File: src/rtl/sampler_pkg.sv
// Shared types and constants for the rejection-sampling stimulus generator.
package sampler_pkg;

    typedef enum logic [1:0] {
        StIdle,
        StGen,
        StCheck,
        StHold
    } sampler_state_t;

    localparam logic [63:0] LFSR_POLY      = 64'hD800_0000_0000_0000;
    localparam logic [63:0] LFSR_ZERO_SEED = 64'h1;

    localparam int unsigned DEF_VAR0_W = 13;
    localparam int unsigned DEF_VAR1_W = 13;
    localparam int unsigned DEF_VAR2_W = 14;
    localparam int unsigned DEF_VAR3_W = 14;
    localparam int unsigned DEF_VAR4_W = 8;

    // One right-shifting Galois step for x^64+x^63+x^61+x^60+1.
    function automatic logic [63:0] lfsr_next(input logic [63:0] state);
        return (state >> 1) ^ (state[0] ? LFSR_POLY : 64'h0);
    endfunction

endpackage

File: src/rtl/sampler_lfsr64.sv
// 64-bit Galois LFSR with seed load; an all-zero seed is replaced so the state never locks up.
module sampler_lfsr64
    import sampler_pkg::*;
(
    input  logic        clk,
    input  logic        rst,
    input  logic        i_load,
    input  logic [63:0] i_seed,
    input  logic        i_step,
    output logic [63:0] o_state
);

    logic [63:0] r_state;

    always_ff @(posedge clk) begin
        if (rst) begin
            r_state <= LFSR_ZERO_SEED;
        end else if (i_load) begin
            r_state <= (i_seed == 64'h0) ? LFSR_ZERO_SEED : i_seed;
        end else if (i_step) begin
            r_state <= lfsr_next(r_state);
        end
    end

    assign o_state = r_state;

endmodule

File: src/rtl/constraint_sample_gen.sv
// Rejection-sampling producer for a constraint checker; optional counters under SAMPLER_STATS_EN.
module constraint_sample_gen
    import sampler_pkg::*;
#(
    parameter int unsigned VAR0_W    = DEF_VAR0_W,
    parameter int unsigned VAR1_W    = DEF_VAR1_W,
    parameter int unsigned VAR2_W    = DEF_VAR2_W,
    parameter int unsigned VAR3_W    = DEF_VAR3_W,
    parameter int unsigned VAR4_W    = DEF_VAR4_W,
    parameter int unsigned MAX_TRIES = 1024,
    parameter int unsigned TRY_W     = $clog2(MAX_TRIES + 1)
) (
    input  logic              clk,
    input  logic              rst,
    input  logic              seed_load,
    input  logic [63:0]       seed,
    input  logic              req_valid,
    output logic              req_ready,
    output logic [VAR0_W-1:0] cand_var_0,
    output logic [VAR1_W-1:0] cand_var_1,
    output logic [VAR2_W-1:0] cand_var_2,
    output logic [VAR3_W-1:0] cand_var_3,
    output logic [VAR4_W-1:0] cand_var_4,
    input  logic              cand_sat,
    output logic              out_valid,
    input  logic              out_ready,
    output logic [VAR0_W-1:0] out_var_0,
    output logic [VAR1_W-1:0] out_var_1,
    output logic [VAR2_W-1:0] out_var_2,
    output logic [VAR3_W-1:0] out_var_3,
    output logic [VAR4_W-1:0] out_var_4,
    output logic [TRY_W-1:0]  out_tries,
    output logic              out_fail
`ifdef SAMPLER_STATS_EN
    ,
    output logic [31:0]       stat_accept,
    output logic [31:0]       stat_reject
`endif
);

    localparam int unsigned OFF1    = VAR0_W;
    localparam int unsigned OFF2    = OFF1 + VAR1_W;
    localparam int unsigned OFF3    = OFF2 + VAR2_W;
    localparam int unsigned OFF4    = OFF3 + VAR3_W;
    localparam int unsigned TOTAL_W = OFF4 + VAR4_W;

    sampler_state_t r_state;
    logic [TRY_W-1:0] r_tries;
    logic [63:0] w_lfsr_state;
    logic [63:0] w_lfsr_next;
    logic w_last_try;

    // Candidates are taken from the post-step value so they match the LFSR after GEN.
    assign w_lfsr_next = lfsr_next(w_lfsr_state);
    assign w_last_try  = (r_tries == TRY_W'(MAX_TRIES));

    sampler_lfsr64 u_lfsr (
        .clk     (clk),
        .rst     (rst),
        .i_load  (seed_load && (r_state == StIdle)),
        .i_seed  (seed),
        .i_step  (r_state == StGen),
        .o_state (w_lfsr_state)
    );

    if (TOTAL_W < 64) begin : g_unused_bits
        logic w_unused_lfsr;
        assign w_unused_lfsr = ^w_lfsr_next[63:TOTAL_W];
    end

    always_ff @(posedge clk) begin
        if (rst) begin
            r_state    <= StIdle;
            r_tries    <= '0;
            req_ready  <= 1'b1;
            out_valid  <= 1'b0;
            out_fail   <= 1'b0;
            out_tries  <= '0;
            cand_var_0 <= '0;
            cand_var_1 <= '0;
            cand_var_2 <= '0;
            cand_var_3 <= '0;
            cand_var_4 <= '0;
            out_var_0  <= '0;
            out_var_1  <= '0;
            out_var_2  <= '0;
            out_var_3  <= '0;
            out_var_4  <= '0;
        end else begin
            case (r_state)
                StIdle: begin
                    if (req_valid) begin
                        r_tries   <= '0;
                        req_ready <= 1'b0;
                        r_state   <= StGen;
                    end
                end
                StGen: begin
                    cand_var_0 <= w_lfsr_next[0 +: VAR0_W];
                    cand_var_1 <= w_lfsr_next[OFF1 +: VAR1_W];
                    cand_var_2 <= w_lfsr_next[OFF2 +: VAR2_W];
                    cand_var_3 <= w_lfsr_next[OFF3 +: VAR3_W];
                    cand_var_4 <= w_lfsr_next[OFF4 +: VAR4_W];
                    r_tries    <= r_tries + TRY_W'(1);
                    r_state    <= StCheck;
                end
                StCheck: begin
                    if (cand_sat || w_last_try) begin
                        out_var_0 <= cand_var_0;
                        out_var_1 <= cand_var_1;
                        out_var_2 <= cand_var_2;
                        out_var_3 <= cand_var_3;
                        out_var_4 <= cand_var_4;
                        out_tries <= r_tries;
                        out_fail  <= ~cand_sat;
                        out_valid <= 1'b1;
                        r_state   <= StHold;
                    end else begin
                        r_state <= StGen;
                    end
                end
                StHold: begin
                    if (out_ready) begin
                        out_valid <= 1'b0;
                        req_ready <= 1'b1;
                        r_state   <= StIdle;
                    end
                end
                default: r_state <= StIdle;
            endcase
        end
    end

`ifdef SAMPLER_STATS_EN
    always_ff @(posedge clk) begin
        if (rst) begin
            stat_accept <= '0;
            stat_reject <= '0;
        end else if (r_state == StCheck) begin
            if (cand_sat) begin
                if (stat_accept != 32'hFFFF_FFFF) stat_accept <= stat_accept + 32'd1;
            end else begin
                if (stat_reject != 32'hFFFF_FFFF) stat_reject <= stat_reject + 32'd1;
            end
        end
    end
`endif

endmodule

File: config.mk
export PLATFORM = ihp-sg13g2
export DESIGN_NAME = constraint_sample_gen
export DESIGN_NICKNAME = d
export VERILOG_FILES = /design/src/rtl/sampler_pkg.sv /design/src/rtl/sampler_lfsr64.sv /design/src/rtl/constraint_sample_gen.sv
export SDC_FILE = /design/constraint.sdc
export NUM_CORES = 1
export LEC_CHECK = 0
export BUFFER_PORTS_ARGS = -buffer_cell sg13g2_buf_2
export CORE_UTILIZATION = 55
export CTS_CLUSTER_DIAMETER = 80
export DETAILED_ROUTE_END_ITERATION = 10
export PLACE_DENSITY = 0.81
export SLEW_MARGIN = 15
export SYNTH_ARGS = -nofsm -noshare
export SYNTH_HDL_FRONTEND = slang
export SYNTH_SLANG_ARGS = --single-unit
File: constraint.sdc
create_clock -name clk -period 2.25 [get_ports clk]
set_clock_uncertainty 0.1 [all_clocks]
set_input_delay 0.3375 -clock clk [delete_from_list [all_inputs] [get_ports clk]]
set_output_delay 0.3375 -clock clk [all_outputs]
set_load 0.02 [all_outputs]
File: ihp-sg13g2_excerpts/config.mk
# Some lines of ihp-sg13g2/config.mk
# A value set with ?= is a default, which the design's own settings replace.
export DONT_USE_CELLS += \
sg13g2_lgcp_1 \
sg13g2_sighold \
sg13g2_slgcp_1 \
sg13g2_dfrbp_2
export IO_PLACER_V ?= Metal2
export IO_PLACER_H ?= Metal3
export CORE_MARGIN ?= 17.5
export PLACE_DENSITY ?= 0.65
export MIN_ROUTING_LAYER    ?= Metal2
export MAX_ROUTING_LAYER    ?= Metal5
File: ihp-sg13g2_excerpts/tech.lef
# Some lines of ihp-sg13g2/lef/sg13g2_tech.lef
LAYER Metal2
  TYPE ROUTING ;
  DIRECTION VERTICAL ;
  PITCH 0.48 ;
  WIDTH 0.20 ;
END Metal2
LAYER Metal3
  TYPE ROUTING ;
  DIRECTION HORIZONTAL ;
  PITCH 0.42 ;
  WIDTH 0.20 ;
END Metal3
LAYER Metal4
  TYPE ROUTING ;
  DIRECTION VERTICAL ;
  PITCH 0.48 ;
  WIDTH 0.20 ;
END Metal4
LAYER Metal5
  TYPE ROUTING ;
  DIRECTION HORIZONTAL ;
  PITCH 0.42 ;
  WIDTH 0.20 ;
END Metal5
# Some lines of ihp-sg13g2/lef/sg13g2_stdcell.lef
SITE CoreSite
  CLASS CORE ;
  SIZE 0.48 BY 3.78 ;
END CoreSite
File: ihp-sg13g2_excerpts/setRC.tcl
# Some lines of ihp-sg13g2/setRC.tcl
# kohm/um and pF/um, for estimates until the routed wires are extracted.
set_layer_rc -layer Metal2 -resistance 2.53519E-03 -capacitance 1.69121E-04
set_layer_rc -layer Metal3 -resistance 1.54329E-03 -capacitance 1.82832E-04
set_layer_rc -layer Metal4 -resistance 6.31424E-04 -capacitance 1.66454E-04
set_layer_rc -layer Metal5 -resistance 6.84051E-04 -capacitance 8.57431E-05
set_wire_rc -signal -resistance 2.07259E-03 -capacitance 1.73072E-04
set_wire_rc -clock -resistance 2.48603E-03 -capacitance 1.44812E-04
File: ihp-sg13g2_excerpts/cells.lib
/* Parts of the Liberty data used for synthesis and timing (excerpt, values as in the source). It
   holds, for a selection of cell families, the type with the most total area after synthesis. It
   also covers part of the worst setup path after layout. Some of that path's arcs have their delay
   table, in full. Of an arc's conditions, only those that set its delay on the path are kept.
   Further tables are examples, with their first few index points only. Other cells, attributes and
   tables are omitted. */
/* ihp-sg13g2/lib/sg13g2_stdcell_typ_1p20V_25C.lib */
library (sg13g2_stdcell_typ_1p20V_25C) {
  delay_model : table_lookup;
  capacitive_load_unit (1,pf);
  leakage_power_unit : "1pW";
  time_unit : "1ns";
  voltage_unit : "1V";
  input_threshold_pct_fall : 50;
  input_threshold_pct_rise : 50;
  nom_temperature : 25;
  nom_voltage : 1.2;
  output_threshold_pct_fall : 50;
  output_threshold_pct_rise : 50;
  slew_lower_threshold_pct_fall : 20;
  slew_lower_threshold_pct_rise : 20;
  slew_upper_threshold_pct_fall : 80;
  slew_upper_threshold_pct_rise : 80;
  operating_conditions (sg13g2_stdcell_typ_1p20V_25C) {
    process : 1;
    temperature : 25;
    voltage : 1.2;
  }
  lu_table_template (TIMING_DELAY_7x7ds1) {
    variable_1 : input_net_transition;
    variable_2 : total_output_net_capacitance;
  }
  power_lut_template (passive_POWER_7x1ds1) {
    variable_1 : input_transition_time;
  }
  cell (sg13g2_buf_2) {
    area : 9.072;
    pin (X) {
      direction : "output";
      function : "A";
      max_capacitance : 0.6;
      timing () {
        related_pin : "A";
        timing_sense : positive_unate;
        timing_type : combinational;
        cell_rise (TIMING_DELAY_7x7ds1) {
          index_1 ("0.0186, 0.0966, 0.174, 0.3294, 0.6408, 1.263, 2.5074");
          index_2 ("0.001, 0.0468, 0.078, 0.1296, 0.216, 0.36, 0.6");
          values ( \
            "0.0560683, 0.126202, 0.169967, 0.241918, 0.362315, 0.562233, 0.895548", \
            "0.0935084, 0.164723, 0.20844, 0.280341, 0.400506, 0.601202, 0.934418", \
            "0.117733, 0.190429, 0.234213, 0.306203, 0.42641, 0.626761, 0.960431", \
            "0.152792, 0.229717, 0.272788, 0.344359, 0.46425, 0.664215, 0.997503", \
            "0.200937, 0.287749, 0.330368, 0.401223, 0.520785, 0.719891, 1.05289", \
            "0.26609, 0.368462, 0.411913, 0.48229, 0.601108, 0.800279, 1.13212", \
            "0.354724, 0.48041, 0.528316, 0.600564, 0.719995, 0.917843, 1.24889" \
          );
        }
      }
    }
    pin (A) {
      direction : "input";
      capacitance : 0.00261926;
    }
  }
  cell (sg13g2_dfrbpq_1) {
    area : 48.9888;
    cell_leakage_power : 510.516;
    pin (Q) {
      direction : "output";
      function : "IQ";
      max_capacitance : 0.3;
    }
    pin (CLK) {
      direction : "input";
      capacitance : 0.00276968;
      internal_power () {
        rise_power (passive_POWER_7x1ds1) {
          index_1 ("0.0186, 0.0966");
          values ( \
            "0.0110468, 0.0106605" \
          );
        }
      }
    }
    pin (D) {
      direction : "input";
      capacitance : 0.00141962;
    }
    pin (RESET_B) {
      direction : "input";
      capacitance : 0.00508666;
    }
    ff (IQ,IQN) {
      clear : "RESET_B'";
      clocked_on : "CLK";
      next_state : "D";
    }
  }
  cell (sg13g2_mux2_1) {
    area : 18.144;
    cell_leakage_power : 246.339;
    pin (X) {
      direction : "output";
      function : "(!S*A0)+(S*A1)";
      max_capacitance : 0.3;
      timing () {
        related_pin : "S";
        timing_sense : negative_unate;
        timing_type : combinational;
        when : "(A0 * !A1)";
        cell_fall (TIMING_DELAY_7x7ds1) {
          index_1 ("0.0186, 0.0966, 0.174, 0.3294, 0.6408, 1.263, 2.5074");
          index_2 ("0.001, 0.0234, 0.039, 0.0648, 0.108, 0.18, 0.3");
          values ( \
            "0.138607, 0.204684, 0.240811, 0.299048, 0.395457, 0.555442, 0.821987", \
            "0.171992, 0.237997, 0.274246, 0.332492, 0.428918, 0.58914, 0.855724", \
            "0.193266, 0.259153, 0.295551, 0.353757, 0.450214, 0.610351, 0.876965", \
            "0.223782, 0.289763, 0.326061, 0.384371, 0.480781, 0.640974, 0.90745", \
            "0.268417, 0.334422, 0.370815, 0.429111, 0.525507, 0.685743, 0.952196", \
            "0.330238, 0.396961, 0.433315, 0.491585, 0.588106, 0.748273, 1.01484", \
            "0.412935, 0.481315, 0.517845, 0.576458, 0.672935, 0.833431, 1.0999" \
          );
        }
      }
    }
    pin (A0) {
      direction : "input";
      capacitance : 0.00278055;
    }
    pin (A1) {
      direction : "input";
      capacitance : 0.00288461;
    }
    pin (S) {
      direction : "input";
      capacitance : 0.00505031;
    }
  }
  cell (sg13g2_nand2_1) {
    area : 7.2576;
    cell_leakage_power : 81.2456;
    pin (Y) {
      direction : "output";
      function : "!(A*B)";
      max_capacitance : 0.3;
    }
    pin (A) {
      direction : "input";
      capacitance : 0.00288593;
    }
    pin (B) {
      direction : "input";
      capacitance : 0.00297812;
    }
  }
  cell (sg13g2_nor2b_1) {
    area : 9.072;
    cell_leakage_power : 130.258;
    pin (Y) {
      direction : "output";
      function : "!(A+!B_N)";
      max_capacitance : 0.3;
    }
    pin (A) {
      direction : "input";
      capacitance : 0.00292348;
    }
    pin (B_N) {
      direction : "input";
      capacitance : 0.00226593;
    }
  }
}
== The excerpt's cells in the synthesized netlist ==
{| class="wikitable"
|+ Cells by type
! cell !! count !! total area (sq um)
|-
| dfrbpq_1 || 215 || 10532.6
|-
| nand2_1 || 191 || 1386.2
|-
| mux2_1 || 71 || 1288.2
|-
| nor2b_1 || 141 || 1279.2
|-
| buf_2 || 22 || 199.6
|-
| other types (25) || 371 || 4101.6
|-
| all cells || 1011 || 18787.4
|}

== Worst setup path after layout, arc by arc ==
With extracted wires. A load is pins plus wire; the timer also models wire resistance, so a delay can differ from the table's value at that load.

* Kind: flip-flop to flip-flop
* Clock arrival at the launching flip-flop: 0.2979 ns

{| class="wikitable"
|+ Arc by arc
! cell !! timing arc !! transitions !! input wire delay (ns) !! input transition (ns) !! fanout !! load capacitance (pF) !! arc delay (ns)
|-
| dfrbpq_1 || CLK->Q || rise->fall || 0.0000 || 0.0259 || 6 || 0.0278 || 0.2222
|-
| nor4_2 || A->Y || fall->rise || 0.0004 || 0.0910 || 1 || 0.0047 || 0.1571
|-
| nand4_1 || C->Y || rise->fall || 0.0000 || 0.1056 || 6 || 0.0297 || 0.3396
|-
| a21oi_2 || A2->Y || fall->rise || 0.0004 || 0.3456 || 2 || 0.0164 || 0.1782
|-
| buf_2 || A->X || rise->rise || 0.0003 || 0.1228 || 8 || 0.0540 || 0.1826
|-
| buf_1 || A->X || rise->rise || 0.0021 || 0.1170 || 8 || 0.0610 || 0.2582
|-
| mux2_1 || S->X || rise->fall || 0.0029 || 0.2528 || 1 || 0.0034 || 0.2156
|}

* Arrival time: 1.8576 ns
* Required time: 2.3267 ns
* Setup slack: 0.4691 ns

==> impl.org <==
** Run status
- The flow ran to the end, and the final reports show no timing, DRC or antenna violations.

** CTS
- Once the clock tree was built, the setup fixing pass inserted 0 buffers.
- Number of buffers created by CTS :: 32
- Counting every sink on the clock net gives 215.
- The tree is rooted in a sg13g2_buf_8.
- CTS tree :: built
- Clock latency of the later-clocked register in the worst-skew pair :: 0.30 ns
- In this run, post-CTS repair resized a total of 0 instances.
- The number of hold buffers added after CTS was 0.
- Maximum count of clock buffers along a single path :: 3
- Clock-pin slew was measured on the worst setup and hold paths at 0.03 ns.
- In this run the number of H-tree levels came out at 2.

** Critical path
- STA classifies the critical path startpoint as a flip-flop.
- Slowest Stage Delay on Critical Path :: 0.34 ns
- STA classifies the critical path endpoint as a flip-flop.
- WS Path Type :: reg -> reg
- Top fanout value on the critical path :: 8
- Together, buffers and inverters on the worst path number 2.
- Critical path data required time :: 2.33 ns
- Reg2Reg Setup Slack :: 0.47 ns
- Among cell families on the critical path, the largest total delay comes from simple AND/OR/NAND/NOR gates.
- Critical-path cell list :: nor4_2 > nand4_1 > a21oi_2 > buf_2 > buf_1 > mux2_1
- Arrival time worst endpoint :: 1.86 ns
- For this design, the slowest cell found on the critical path is sg13g2_nand4_1.

** Yosys
- Ys Warns :: 1
- Sequential elements use 56.1% of the synthesized area.
- Mean cell area of the mapped netlist :: 18.6 µm²
- Synthesized cell area :: 18800 µm²
- In this run, distinct cell masters in the synthesized netlist total 30.
- The cell count after synthesis came out at 1011.
- Counting flops and latches in the post-synthesis netlist gives 215.

** Die
- Full die area :: 48300 µm²
- The flow inserted 0 tap cells.
- Number of rows in the core area :: 48
- I/O pin cnt :: 208
- The core region is 33400 µm².
- Vertical die dimension :: 220 µm
- The floorplan step set the die width to 220 µm.
- Initial standard-cell utilization of the core :: 56.2%

** STA
- The tightest hold path in the finished design has a slack of 0.157 ns.
- At the pin with the least slew margin, the transition time is 0.474 ns.
- Relative max-transition margin :: 81.1%
- Setup violations remaining at the end of the flow were counted as 0.
- For the finished layout, the period the worst path requires is 1.78 ns.
- Setup repair after global routing left no endpoint under its margin.
- Final Hold Viols :: 0
- Max-slew violations :: 0
- Max frequency :: 562 MHz
- Summed over all failing endpoints, the final setup total negative slack is 0 ns.
- Pins over their fanout limit :: 0
- Period Utilization, post-route :: 79.2%

** Route
- After detailed routing, the total wire length is 38900 µm.
- The first TritonRoute pass finished after 5 iterations.
- Overall via count from detail_route :: 8368
- After detailed routing, the number of remaining DRC violations is 0.
- Dividing the detail-routed wire length by the instance count gives 25.9 µm.
- In this run, the number of DRC markers left after iteration 0 of detailed routing was 372.
- Ratio of routed vias to standard cells :: 5.57
- Antenna Nets Post-Route :: 0

** Global route
- Entering global routing, the biggest net connects 9 pins.
- The number of antenna violations at the first check in global routing was 0.
- Number of global-route vias before repair :: 8698
- Wire length of the first global-routing pass :: 59500 µm
- For this run the aggregate overflow at the end of global routing stands at 0.
- Total routing usage reported by global routing :: 10.5%

** Min path
- The min-delay analysis places its worst path in the category in -> reg.

** Place
- Number of port buffers :: 207
- After detailed placement, the total cell area comes to 21800 µm².
- The congestion estimate from routability-driven global placement came to 0.554.
- Detailed placement ended at an HPWL of 31500 µm.

** Finish
- Share of the core filled with cells :: 69.4%
- Final design instance area without fill :: 23200 µm²
- Share of post-route cells with drive strength above 1 :: 16.6%
- The repair_antennas step left the layout with diodes totalling 0.
- Relative to the synthesized area, the layout overhead comes to 23.6%.
- At the end of the flow, the number of nets in the layout was 1573.

** Power and ir drop
- For this design the static power due to leakage is 769 nW.
- Maximum ir drop on the vdd rail :: 19.8 mV
- Pwr/cell area :: 385 nW/µm²

** Job
- Maximum capacitance violations :: 0
-- metal layers --
| metal | global-route usage [%] | wire (µm) | vias to the layer above |
|---|---|---|---|
| Metal3 | 16.7 | 17300 | 216 |
| Metal4 | 0.255 | 1290 | 10 |
| Metal5 | 0 | 28 | - |
| Metal2 | 26.0 | 20200 | 3745 |
| Metal1 | - | - | 4397 |
-- registers in the layout, indices dropped and copies added (netlist names), 13 cells and up --
register and cells:
cand_var_3 14, out_var_2 14, cand_var_1 13, out_var_1 13
cand_var_0 13, out_var_0 13, u_lfsr.o_state 64, out_var_3 14
cand_var_2 14
-- worst paths after layout --
check,startpoint,end,cells past startpoint
worst min-delay path,cand_sat,out_fail,3
worst max-delay path,r_tries[2],out_var_2[11],6
worst min register to register,cand_var_1[5],cand_var_1[5],2
worst max register to register,r_tries[2],out_var_2[11],6
-- cells in the final DEF (no fill, tap or decap), drive strengths merged --
| cell type | instances |
|---|---|
| and3 | 3 |
| xor2 | 3 |
| nand4 | 6 |
| nand2 | 191 |
| a21o | 3 |
| or4 | 1 |
| dfrbpq | 215 |
| tiehi | 215 |
| and2 | 1 |
| a21oi | 138 |
| nor3 | 4 |
| nor2 | 18 |
| nor2b | 141 |
| a221oi | 1 |
| a22oi | 68 |
| mux2 | 71 |
| inv | 11 |
| nand2b | 5 |
| buf | 363 |
| nor4 | 23 |
| nand3 | 8 |
| xnor2 | 5 |
| o21ai | 9 |
-- report_power, final --
part	internal [mW]	total [mW]	switching, mW
Sequential	5.33	5.39	0.0630
Clock	1.96	3.02	1.06
Combinational	0.185	0.521	0.335
-- synth_stat cells, drive strengths merged --
cell | instances | area (µm²)
a221oi | 1 | 14.5
nand4 | 6 | 65.3
o21ai | 9 | 81.6
dfrbpq | 215 | 10500
nor2 | 18 | 131
xor2 | 3 | 43.5
inv | 10 | 54.4
nor2b | 141 | 1280
nor3 | 4 | 36.3
nand2b | 5 | 45.4
or4 | 1 | 14.5
tiehi | 1 | 7.26
and3 | 3 | 38.1
buf | 85 | 1310
a21o | 3 | 38.1
nand3 | 8 | 72.6
nand2 | 191 | 1390
a21oi | 138 | 1260
nor4 | 23 | 261
mux2 | 71 | 1290
and2 | 1 | 9.07
a22oi | 68 | 738
dlygate4sd2 | 1 | 14.5
xnor2 | 5 | 72.6
-- final cells by class --
type / count / area (µm²)
tie: 215 / 1560
timing repair buffer: 330 / 2810
clock buffer: 33 / 1390
inverter: 10 / 54.4
fill: 1571 / 10200
clock inverter: 1 / 5.44
multi-input combinational: 699 / 6870
sequential: 215 / 10500
-- worst min-delay path: stages --
cell           delay, ns
sg13g2_buf_2        0.06
sg13g2_nor4_1       0.04
sg13g2_a21o_1       0.08
-- through the flow --
| stage | worst slack, ns | cells | power [mW] |
|---|---|---|---|
| floorplan | 0.984 | 1225 | 5.79 |
| global placement | 0.549 | 1469 | 5.93 |
| detailed placement | 0.510 | 1469 | 5.94 |
| CTS | 0.457 | 1503 | 8.95 |
| global route | 0.304 | 1503 | 9.16 |
| finish | 0.469 | 1503 | 8.93 |
-- cell families (layout without fill, tap and decap cells) --
| logic type | count (synthesis) | count (layout) | synth area share [%] |
|---|---|---|---|
| AOI/OAI and AO/OA | 219 | 219 | 11.3 |
| xor gates and xnor gates | 8 | 8 | 0.618 |
| buffers and inverters | 96 | 374 | 7.32 |
| DFF | 215 | 215 | 56.1 |
| muxes | 71 | 71 | 6.86 |
| other | 1 | 215 | 0.0386 |
| and+or+nand+nor | 401 | 401 | 17.8 |
No activity file was read; power rests on OpenSTA's default activity.
